$ cat src/rtl/regfile_pkg.sv
// Shared constants and enumerations for the register-file sequencer.
// Holds the word/address widths, opcode and FSM state encodings, and the IR field positions.
package regfile_pkg;

  localparam int RF_WIDTH = 10;
  localparam int RF_AW    = 2;

  // Only the low byte of an instruction is decoded; bits [9:8] are reserved.
  localparam int IR_W   = 8;
  localparam int OP_LSB = 0;
  localparam int OP_MSB = 3;
  localparam int RX_LSB = 4;
  localparam int RX_MSB = 5;
  localparam int RY_LSB = 6;
  localparam int RY_MSB = 7;

  typedef enum logic [3:0] {
    OP_LOAD = 4'd0,
    OP_MOV  = 4'd1,
    OP_ADD  = 4'd2,
    OP_SUB  = 4'd3,
    OP_AND  = 4'd4,
    OP_OR   = 4'd5,
    OP_XOR  = 4'd6,
    OP_NOT  = 4'd7,
    OP_OUT  = 4'd8
  } opcode_e;

  typedef enum logic [2:0] {
    ST_IDLE = 3'd0,
    ST_IMM  = 3'd1,
    ST_READ = 3'd2,
    ST_EXEC = 3'd3,
    ST_WB   = 3'd4,
    ST_OUTP = 3'd5
  } state_e;

endpackage

$ cat src/rtl/regfile_seq_alu.sv
// Combinational ALU for the sequencer: opcode plus operands A and B give the result and carry.
// Carry is the carry-out for ADD and the unsigned borrow for SUB; every other opcode returns zero.
module regfile_seq_alu
  import regfile_pkg::*;
#(
  parameter int WIDTH = RF_WIDTH
) (
  input  logic [3:0]       op_i,
  input  logic [WIDTH-1:0] a_i,
  input  logic [WIDTH-1:0] b_i,
  output logic [WIDTH-1:0] result_o,
  output logic             carry_o
);

  logic [WIDTH:0] sum_s;
  logic [WIDTH:0] diff_s;

  assign sum_s  = {1'b0, a_i} + {1'b0, b_i};
  assign diff_s = {1'b0, a_i} - {1'b0, b_i};

  // Operation select; the extra MSB of diff_s is set exactly when a_i < b_i.
  always_comb begin
    result_o = {WIDTH{1'b0}};
    carry_o  = 1'b0;
    case (op_i)
      OP_MOV: result_o = b_i;
      OP_ADD: begin
        result_o = sum_s[WIDTH-1:0];
        carry_o  = sum_s[WIDTH];
      end
      OP_SUB: begin
        result_o = diff_s[WIDTH-1:0];
        carry_o  = diff_s[WIDTH];
      end
      OP_AND:  result_o = a_i & b_i;
      OP_OR:   result_o = a_i | b_i;
      OP_XOR:  result_o = a_i ^ b_i;
      OP_NOT:  result_o = ~b_i;
      default: result_o = {WIDTH{1'b0}};
    endcase
  end

endmodule

$ cat src/rtl/regfile_sequencer.sv
// Instruction sequencer driving a 4-entry register file: decodes one word, reads Rx/Ry,
// executes, writes back, or emits Rx on RESULT. All outputs decode from registered state.
module regfile_sequencer
  import regfile_pkg::*;
#(
  parameter int WIDTH = RF_WIDTH,
  parameter int AW    = RF_AW
) (
  input  logic             CLKb,
  input  logic             RSTb,
  input  logic             IN_VALID,
  output logic             IN_READY,
  input  logic [WIDTH-1:0] DIN,
  output logic [WIDTH-1:0] RF_D,
  output logic             RF_ENW,
  output logic [AW-1:0]    RF_WRA,
  output logic             RF_ENR0,
  output logic             RF_ENR1,
  output logic [AW-1:0]    RF_RDA0,
  output logic [AW-1:0]    RF_RDA1,
  input  logic [WIDTH-1:0] RF_Q0,
  input  logic [WIDTH-1:0] RF_Q1,
  output logic [WIDTH-1:0] RESULT,
  output logic             RES_VALID,
  output logic             DONE,
  output logic             ILLEGAL,
  output logic             FLAG_Z,
  output logic             FLAG_C
);

  state_e            state_q, state_d;
  logic [IR_W-1:0]   ir_q, ir_d;
  logic [WIDTH-1:0]  a_q, a_d;
  logic [WIDTH-1:0]  b_q, b_d;
  logic [WIDTH-1:0]  res_q, res_d;
  logic              flag_z_q, flag_z_d;
  logic              flag_c_q, flag_c_d;

  logic [3:0]        op_s;
  logic [AW-1:0]     rx_s;
  logic [AW-1:0]     ry_s;
  logic              illegal_s;
  logic [WIDTH-1:0]  alu_res_s;
  logic              alu_carry_s;

  assign op_s      = ir_q[OP_MSB:OP_LSB];
  assign rx_s      = ir_q[RX_MSB:RX_LSB];
  assign ry_s      = ir_q[RY_MSB:RY_LSB];
  assign illegal_s = (op_s > 4'd8);

  regfile_seq_alu #(
    .WIDTH (WIDTH)
  ) u_alu (
    .op_i     (op_s),
    .a_i      (a_q),
    .b_i      (b_q),
    .result_o (alu_res_s),
    .carry_o  (alu_carry_s)
  );

  // State, operand, result and flag registers; reset abandons any in-flight instruction.
  always_ff @(posedge CLKb or negedge RSTb) begin
    if (!RSTb) begin
      state_q  <= ST_IDLE;
      ir_q     <= {IR_W{1'b0}};
      a_q      <= {WIDTH{1'b0}};
      b_q      <= {WIDTH{1'b0}};
      res_q    <= {WIDTH{1'b0}};
      flag_z_q <= 1'b0;
      flag_c_q <= 1'b0;
    end else begin
      state_q  <= state_d;
      ir_q     <= ir_d;
      a_q      <= a_d;
      b_q      <= b_d;
      res_q    <= res_d;
      flag_z_q <= flag_z_d;
      flag_c_q <= flag_c_d;
    end
  end

  // Next-state and datapath register updates.
  always_comb begin
    state_d  = state_q;
    ir_d     = ir_q;
    a_d      = a_q;
    b_d      = b_q;
    res_d    = res_q;
    flag_z_d = flag_z_q;
    flag_c_d = flag_c_q;
    case (state_q)
      ST_IDLE: begin
        if (IN_VALID) begin
          ir_d = DIN[IR_W-1:0];
          if (DIN[OP_MSB:OP_LSB] == OP_LOAD) begin
            state_d = ST_IMM;
          end else begin
            state_d = ST_READ;
          end
        end else begin
          state_d = ST_IDLE;
        end
      end
      ST_IMM: begin
        if (IN_VALID) begin
          res_d   = DIN;
          state_d = ST_WB;
        end else begin
          state_d = ST_IMM;
        end
      end
      ST_READ: begin
        a_d = RF_Q0;
        b_d = RF_Q1;
        if (illegal_s) begin
          state_d = ST_IDLE;
        end else if (op_s == OP_OUT) begin
          state_d = ST_OUTP;
        end else begin
          state_d = ST_EXEC;
        end
      end
      ST_EXEC: begin
        res_d   = alu_res_s;
        state_d = ST_WB;
        // MOV is the only opcode reaching EXEC that must leave the flags alone.
        if (op_s != OP_MOV) begin
          flag_z_d = (alu_res_s == {WIDTH{1'b0}});
          flag_c_d = alu_carry_s;
        end else begin
          flag_z_d = flag_z_q;
          flag_c_d = flag_c_q;
        end
      end
      ST_WB:   state_d = ST_IDLE;
      ST_OUTP: state_d = ST_IDLE;
      default: state_d = ST_IDLE;
    endcase
  end

  // Output decode; every data/address output is zero unless its enable is high.
  always_comb begin
    IN_READY  = 1'b0;
    RF_D      = {WIDTH{1'b0}};
    RF_ENW    = 1'b0;
    RF_WRA    = {AW{1'b0}};
    RF_ENR0   = 1'b0;
    RF_ENR1   = 1'b0;
    RF_RDA0   = {AW{1'b0}};
    RF_RDA1   = {AW{1'b0}};
    RESULT    = {WIDTH{1'b0}};
    RES_VALID = 1'b0;
    DONE      = 1'b0;
    ILLEGAL   = 1'b0;
    FLAG_Z    = flag_z_q;
    FLAG_C    = flag_c_q;
    case (state_q)
      ST_IDLE: IN_READY = 1'b1;
      ST_IMM:  IN_READY = 1'b1;
      ST_READ: begin
        RF_ENR0 = 1'b1;
        RF_ENR1 = 1'b1;
        RF_RDA0 = rx_s;
        RF_RDA1 = ry_s;
        ILLEGAL = illegal_s;
      end
      ST_EXEC: IN_READY = 1'b0;
      ST_WB: begin
        RF_ENW = 1'b1;
        RF_WRA = rx_s;
        RF_D   = res_q;
        DONE   = 1'b1;
      end
      ST_OUTP: begin
        RESULT    = a_q;
        RES_VALID = 1'b1;
        DONE      = 1'b1;
      end
      default: IN_READY = 1'b0;
    endcase
  end

endmodule

$ cat config.mk
export PLATFORM = ihp-sg13g2
export DESIGN_NAME = regfile_sequencer
export DESIGN_NICKNAME = d
export VERILOG_FILES = /design/src/rtl/regfile_pkg.sv /design/src/rtl/regfile_seq_alu.sv /design/src/rtl/regfile_sequencer.sv
export SDC_FILE = /design/constraint.sdc
export NUM_CORES = 1
export LEC_CHECK = 0
export ABC_AREA = 1
export BUFFER_PORTS_ARGS = -buffer_cell sg13g2_buf_2
export CAP_MARGIN = 30
export CORE_UTILIZATION = 51
export CTS_CLUSTER_SIZE = 7
export DETAILED_ROUTE_END_ITERATION = 8
export HOLD_SLACK_MARGIN = 0.06
export PLACE_DENSITY = 0.78
export SLEW_MARGIN = 20
export SYNTH_ARGS = -nofsm -noshare
export SYNTH_HDL_FRONTEND = slang
export SYNTH_SLANG_ARGS = --single-unit
export TNS_END_PERCENT = 100
$ cat constraint.sdc
create_clock -name CLKb -period 1.6 [get_ports CLKb]
set_clock_uncertainty 0.1 [all_clocks]
set_input_delay 0.08 -clock CLKb [delete_from_list [all_inputs] [get_ports CLKb]]
set_output_delay 0.08 -clock CLKb [all_outputs]
set_load 0.03 [all_outputs]
Word level (Yosys, flattened, before mapping)
Cells that the tools add are included.
Widths: inputs -> output; s select.
{"block": "totals", "register_bits": 43, "inputBits": 33, "out_inout_bits": 35, "word_cells": 59}
{"block": "op_classes", "add_sub_neg": 2, "magnitude_cmp": 1, "eq_ne": 15, "mux": 21, "bitwise": 4, "reduce_logical": 9}
{"cell": "$pmux 10 s7", "n": 1}
{"cell": "$mux 10", "n": 3}
{"cell": "$pmux 10 s2", "n": 1}
{"cell": "$eq 4x3->1 const B", "n": 4}
{"cell": "$mux 3", "n": 4}
{"cell": "$pmux 3 s4", "n": 1}
{"cell": "$add 10x10->11", "n": 1}
{"cell": "$sub 10x10->11", "n": 1}
{"cell": "$and 10x10->10", "n": 1}
{"cell": "$logic_not 10->1", "n": 1}
{"cell": "$not 10->10", "n": 1}
{"cell": "$or 10x10->10", "n": 1}
{"cell": "$xor 10x10->10", "n": 1}
{"cell": "$eq 4x2->1 const B", "n": 2}
{"cell": "$mux 2", "n": 4}
{"cell": "$eq 3x2->1 const B", "n": 2}
{"cell": "$eq 3x3->1 const B", "n": 2}
{"cell": "$mux 1", "n": 6}
{"cell": "$reduce_and 2->1", "n": 3}
{"cell": "$eq 4x1->1 const B", "n": 1}
{"cell": "$eq 4x4->1 const B", "n": 1}
{"cell": "$gt 4x4->1 const B", "n": 1}
{"cell": "$logic_not 4->1", "n": 1}
{"cell": "$ne 4x1->1 const B", "n": 1}
{"cell": "other kinds (6)", "n": 7}

Longest topological paths before layout
{"block": "logic_depth", "depth_word": 4, "depth_mapped": 23, "depth_no_buf": 23}

Hierarchy
From an unflattened synthesis, not the netlist that was laid out.
{"block": "unflattened", "cells_unflattened": 448, "area_unflattened_um2": 5638.9}
{"mod": "regfile_sequencer", "n_inst": 1, "cells_per_inst": 236, "area_each_um2": 3881.0, "seq_area_each_um2": 2106.5}
{"mod": "regfile_seq_alu", "n_inst": 1, "cells_per_inst": 212, "area_each_um2": 1757.9, "seq_area_each_um2": 0.0}

Least setup slack after synthesis
Ideal clock, no wire load.
{"block": "synth_path", "path_kind": "reg2reg", "from": "register a_q[1]", "to": "register flag_z_q, in the netlist FLAG_Z", "setup_time_ns": 0.117, "arrival_ns": 1.451, "required_time_ns": 1.383, "path_slack_ns": -0.068, "stages_incl_launch_ff": 17, "n_path_buf": 1, "synth_period_minus_slack_ns": 1.668, "path_cell_list": "dfrbpq_1 buf_8 xor2_1 nand2_2 nand3_1 nand3_1 nand3_1 nand3_1 nand3_1 nand2_2 nand2_2 nand3_1 nand2_1 nand3_1 nor2_2 nand2_2 nand2_2"}
{"block": "synth_via", "elab_chain_len": 3, "elab_cells_between_ends": 7, "classes_between": "add/sub: 2; mux: 1; bitwise: 3; reduce/logical: 1"}
{"element": "from (decl)", "line": "regfile_sequencer.sv:33", "text": "logic [WIDTH-1:0] a_q, a_d;"}
{"element": "from (signal assigned)", "line": "regfile_sequencer.sv:66", "text": "a_q <= {WIDTH{1'b0}};"}
{"element": "$sub 10x10->11 (tied with other cells)", "line": "regfile_seq_alu.sv:19", "text": "assign diff_s = {1'b0, a_i} - {1'b0, b_i};"}
{"element": "$pmux 10 s7 *", "line": "regfile_seq_alu.sv:25", "text": "case (op_i)"}
{"element": "$logic_not 10->1 *", "line": "regfile_sequencer.sv:128", "text": "flag_z_d = (alu_res_s == {WIDTH{1'b0}});"}
{"element": "to (signal assigned)", "line": "regfile_sequencer.sv:77", "text": "flag_z_q <= flag_z_d;"}
{"element": "to (decl)", "line": "regfile_sequencer.sv:36", "text": "logic flag_z_q, flag_z_d;"}
Every way passes the cells marked *; elsewhere a longest branch is shown, timed or not.
A chain may end at the register's enable or synchronous reset.

Worst setup path after layout
{"block": "layout_path", "from": "register b_q[1]", "to": "register flag_z_q, in the netlist FLAG_Z"}
{"block": "layout_via", "elab_chain_len": 3, "elab_cells_between_ends": 8, "classes_between": "add/sub: 2; mux: 1; bitwise: 4; reduce/logical: 1"}
{"element": "from (decl)", "line": "regfile_sequencer.sv:34", "text": "logic [WIDTH-1:0] b_q, b_d;"}
{"element": "from (signal assigned)", "line": "regfile_sequencer.sv:67", "text": "b_q <= {WIDTH{1'b0}};"}
{"element": "$sub 10x10->11 (tied with other cells)", "line": "regfile_seq_alu.sv:19"}
{"element": "$pmux 10 s7 *", "line": "regfile_seq_alu.sv:25"}
{"element": "$logic_not 10->1 *", "line": "regfile_sequencer.sv:128"}
Marked as above.

==> out/qor.csv <==
stage,metric,value,unit
routing,vias,3757,
routing,drc,0,
logic_synthesis,ys_top_cells_by_count,"nor2_1 (77), nand2_1 (76), inv_1 (73)",
setup_path,crit_path_end_kind,flip-flop,
power_and_ir_drop,ir_worst_vdd,8479,µV
logic_synthesis,synthCells,469,
setup_path,crit_arrival,1.80,ns
logic_synthesis,synth_nets,502,
routing,dr.pass1.iters,4,
worst_hold_path,min-delay-start,ir_q[5],
logic_synthesis,synth_top_area_cell,dfrbpq_1,
cells_and_area,antenna_cells,0,
routing,wl_metal4,1.059,mm
sta,fin_tns_setup,-0.7083,ns
placed_design,post-place-ws,-0.1563,ns
logic_synthesis,synthDistinctLibCells,28,
setup_path,r2r_cells,17,
sta,setup_slack,-0.1872,ns
clock_tree,cts_tree,done,
floorplanning,rows,27,
setup_path,timing.rr.start,b_q[1],
setup_path,critPathMostFrequentCell,nor2_1,
logic_synthesis,yosysSeqAreaShare,0.3796,
routing,wl_metal3,4.994,mm
floorplanning,die_width,139.3,µm
global_routing,grt_overflow,0,
routing,ant_nets,0,
placed_design,dpl.hpwl,10.42,mm
sta,final_hold_viol_count,0,
setup_path,max_stage_delay,0.20,ns
cells_and_area,fin_nets,696,
run_status,status,"complete, but fails checks",
cells_and_area,drive_above_1_share,0.1877,
routing,wl_metal2,7.701,mm
routing,drt-initial-drc-count,268,
cells_and_area,area_growth,35.60,%
worst_hold_path,hp-class,reg -> reg,
logic_synthesis,syn_avg_cell_area,11.83,µm²
logic_synthesis,dominantRegCellSynth,dfrbpq_1,
clock_tree,htreeDepth,3,
floorplanning,io_pins,68,
clock_tree,clock_latency,0.23,ns
sta,setup_viol,7,
floorplanning,initial_utilization,0.5245,
logic_synthesis,ys_warn_count,1,
setup_path,rrSetupSlack,-0.19,ns
setup_path,crit_chain,"inv_2, nor2_1, o21ai_1, nand2_1, nand2b_1, buf_1, nor2_1, o21ai_1, nand3_1, nor2_1, nand4_1, or2_1, nor3_2, nand2b_1, nor2_2, nand2_2, nand2_2",
sta,fmax,0.5595,GHz
clock_tree,cts_buffer_depth,2,
sta,timing.hold.ws,0.2045,ns
job,drv_cap,0,
logic_synthesis,synth_top_area_frac,0.3796,
sta,max_slew_margin,0.8846,
setup_path,worstPathRequired,1.62,ns
floorplanning,nWellTaps,0,
global_routing,grt_pass1_vias,3600,
setup_path,cp_max_fo,4,
logic_synthesis,ys_ff_latch,43,
sta,final.period_utilization,1.117,
setup_path,cp_slowest_cell,dfrbpq_2,
placed_design,portBuffers,67,
run_status,violations,negative setup slack,
routing,routedWlPerCell,20.72,µm
cells_and_area,fill_cells,534,
global_routing,antenna_found_initial,0,
logic_synthesis,ys_top_cells_by_area,"dfrbpq_1 (38%), nor2_1 (10%), nand2_1 (9.9%)",
routing,wirelength,13.80,mm
floorplanning,die_area,19410,µm²
worst_hold_path,whs_path_depth,2,
routing,via_per_inst,5.641,
setup_path,start_kind,flip-flop,
setup_path,path_class,reg -> reg,
clock_tree,clock-root-buffer,buf_4,
global_routing,globalRouteTotalUtil,0.09833,
floorplanning,dieHeight,139.3,µm
sta,report.final.slew_viol_count,0,
clock_tree,cts_sinks,43,
global_routing,grt_max_degree,9,
sta,fanout_violations,0,
worst_hold_path,min_to,ir_q[5],
clock_tree,clk_pin_slew,0.05,ns
placed_design,gp_congestion,0.5039,
logic_synthesis,syn-cell-area,5550,µm²
clock_tree,cts_made_buffers,9,
logic_synthesis,synthMostInstantiatedCell,nor2_1,
power_and_ir_drop,p_per_area,825.2,nW/µm²
sta,max_slew.worst_pin.slew,0.2894,ns
power_and_ir_drop,p_leak,234.7,nW
floorplanning,core-area,10580,µm²
sta,fin_crit,1.787,ns
power_and_ir_drop,power,6.210,mW
global_routing,grt_pass1_wl,22.21,mm
setup_path,reg2reg_to,FLAG_Z,
sta,rsz0062_at_grt,yes,
[state kept, by name, indices dropped and copies added, names as in the netlist]
signal   flops
a_q         10
b_q         10
res_q       10
ir_q         8
state_q      3
FLAG_C       1
FLAG_Z       1
[timing repair]
| item | 4_1_cts | 5_1_grt |
|---|---|---|
| setup buffers | 5 | 4 |
| hold buffers | 32 | 0 |
| hold endpoints to repair | 41 | 0 |
| endpoints found under the setup margin | 6 | 12 |
| gates resized for setup | 18 | 8 |
| pin swaps | 12 | 7 |
[placed cells by master (no fill, tap or decap), types with 2 or more instances in the layout]
| master | count |
|---|---|
| buf_1 | 93 |
| inv_1 | 77 |
| nor2_1 | 75 |
| buf_2 | 73 |
| nand2_1 | 65 |
| dfrbpq_1 | 40 |
| o21ai_1 | 39 |
| a21oi_1 | 37 |
| nand3_1 | 32 |
| dlygate4sd3_1 | 32 |
| nand2_2 | 20 |
| a22oi_1 | 12 |
| buf_4 | 10 |
| nor2b_1 | 9 |
| nand2b_1 | 7 |
| nor2_2 | 6 |
| nand4_1 | 5 |
| nor4_1 | 4 |
| inv_2 | 4 |
| nor3_2 | 4 |
| a21oi_2 | 4 |
| nand3b_1 | 3 |
| a21o_1 | 3 |
| a221oi_1 | 3 |
| dfrbpq_2 | 3 |
| nor3_1 | 2 |
[cell type report]
cell class	instances	area [µm²]	area share
Clock buffer	9	130.6	0.01736
Clock inverter	5	27.22	0.003616
Inverter	76	420.9	0.05593
Multi-Input combinational cell	334	2961	0.3934
Sequential cell	43	2112	0.2806
Timing Repair Buffer	199	1874	0.2490
[metrics by stage]
stage / util / instance area, µm² / std cells
2_1_floorplan: - / 5552 / 469
3_3_place_gp: 0.6325 / 6693 / 613
3_5_place_dp: 0.6325 / 6693 / 613
4_1_cts: 0.7068 / 7479 / 663
5_1_grt: 0.7112 / 7526 / 666
6_report: 0.7112 / 7526 / 666
[where the power goes]
group | total [mW] | switching, mW | internal, mW
clock | 0.485 | 0.268 | 0.217
sequential | 2.39 | 0.227 | 2.17
combinational | 3.33 | 2.04 | 1.29
total | 6.21 | 2.53 | 3.68
[worst max path at each step]
stage | startpoint | to | depth (start not counted)
2_1_floorplan | a_q[1] | FLAG_Z | 18
3_3_place_gp | a_q[1] | FLAG_Z | 13
3_5_place_dp | b_q[1] | res_q[8] | 20
4_1_cts | b_q[1] | FLAG_Z | 17
5_1_grt | a_q[1] | FLAG_Z | 17
6_report | b_q[1] | FLAG_Z | 17
[worst max-delay path, delay by kind of cell (launching register included)]
family	cells	cell delay, ns
flops	1	0.20
simple gates	13	1.04
buf+inv	2	0.15
compound gates	2	0.20
[cells by family (layout without fill, tap and decap cells)]
group	after synthesis	count (layout)	share of synthesized area
xor+xnor	1	1	0.002615
buf+inv	92	289	0.1036
compound gates	98	98	0.1699
flops	43	43	0.3796
simple gates	235	235	0.3443
[metal layers]
| metal | up-vias | track usage | part of all wire |
|---|---|---|---|
| Metal3 | 171 | 0.1304 | 0.36 |
| Metal5 | - | 0 | 0.0031 |
| Metal4 | 8 | 0.003845 | 0.077 |
| Metal1 | 1938 | - | - |
| Metal2 | 1640 | 0.2785 | 0.56 |
Note: power is estimated with default switching activity, not from simulation.
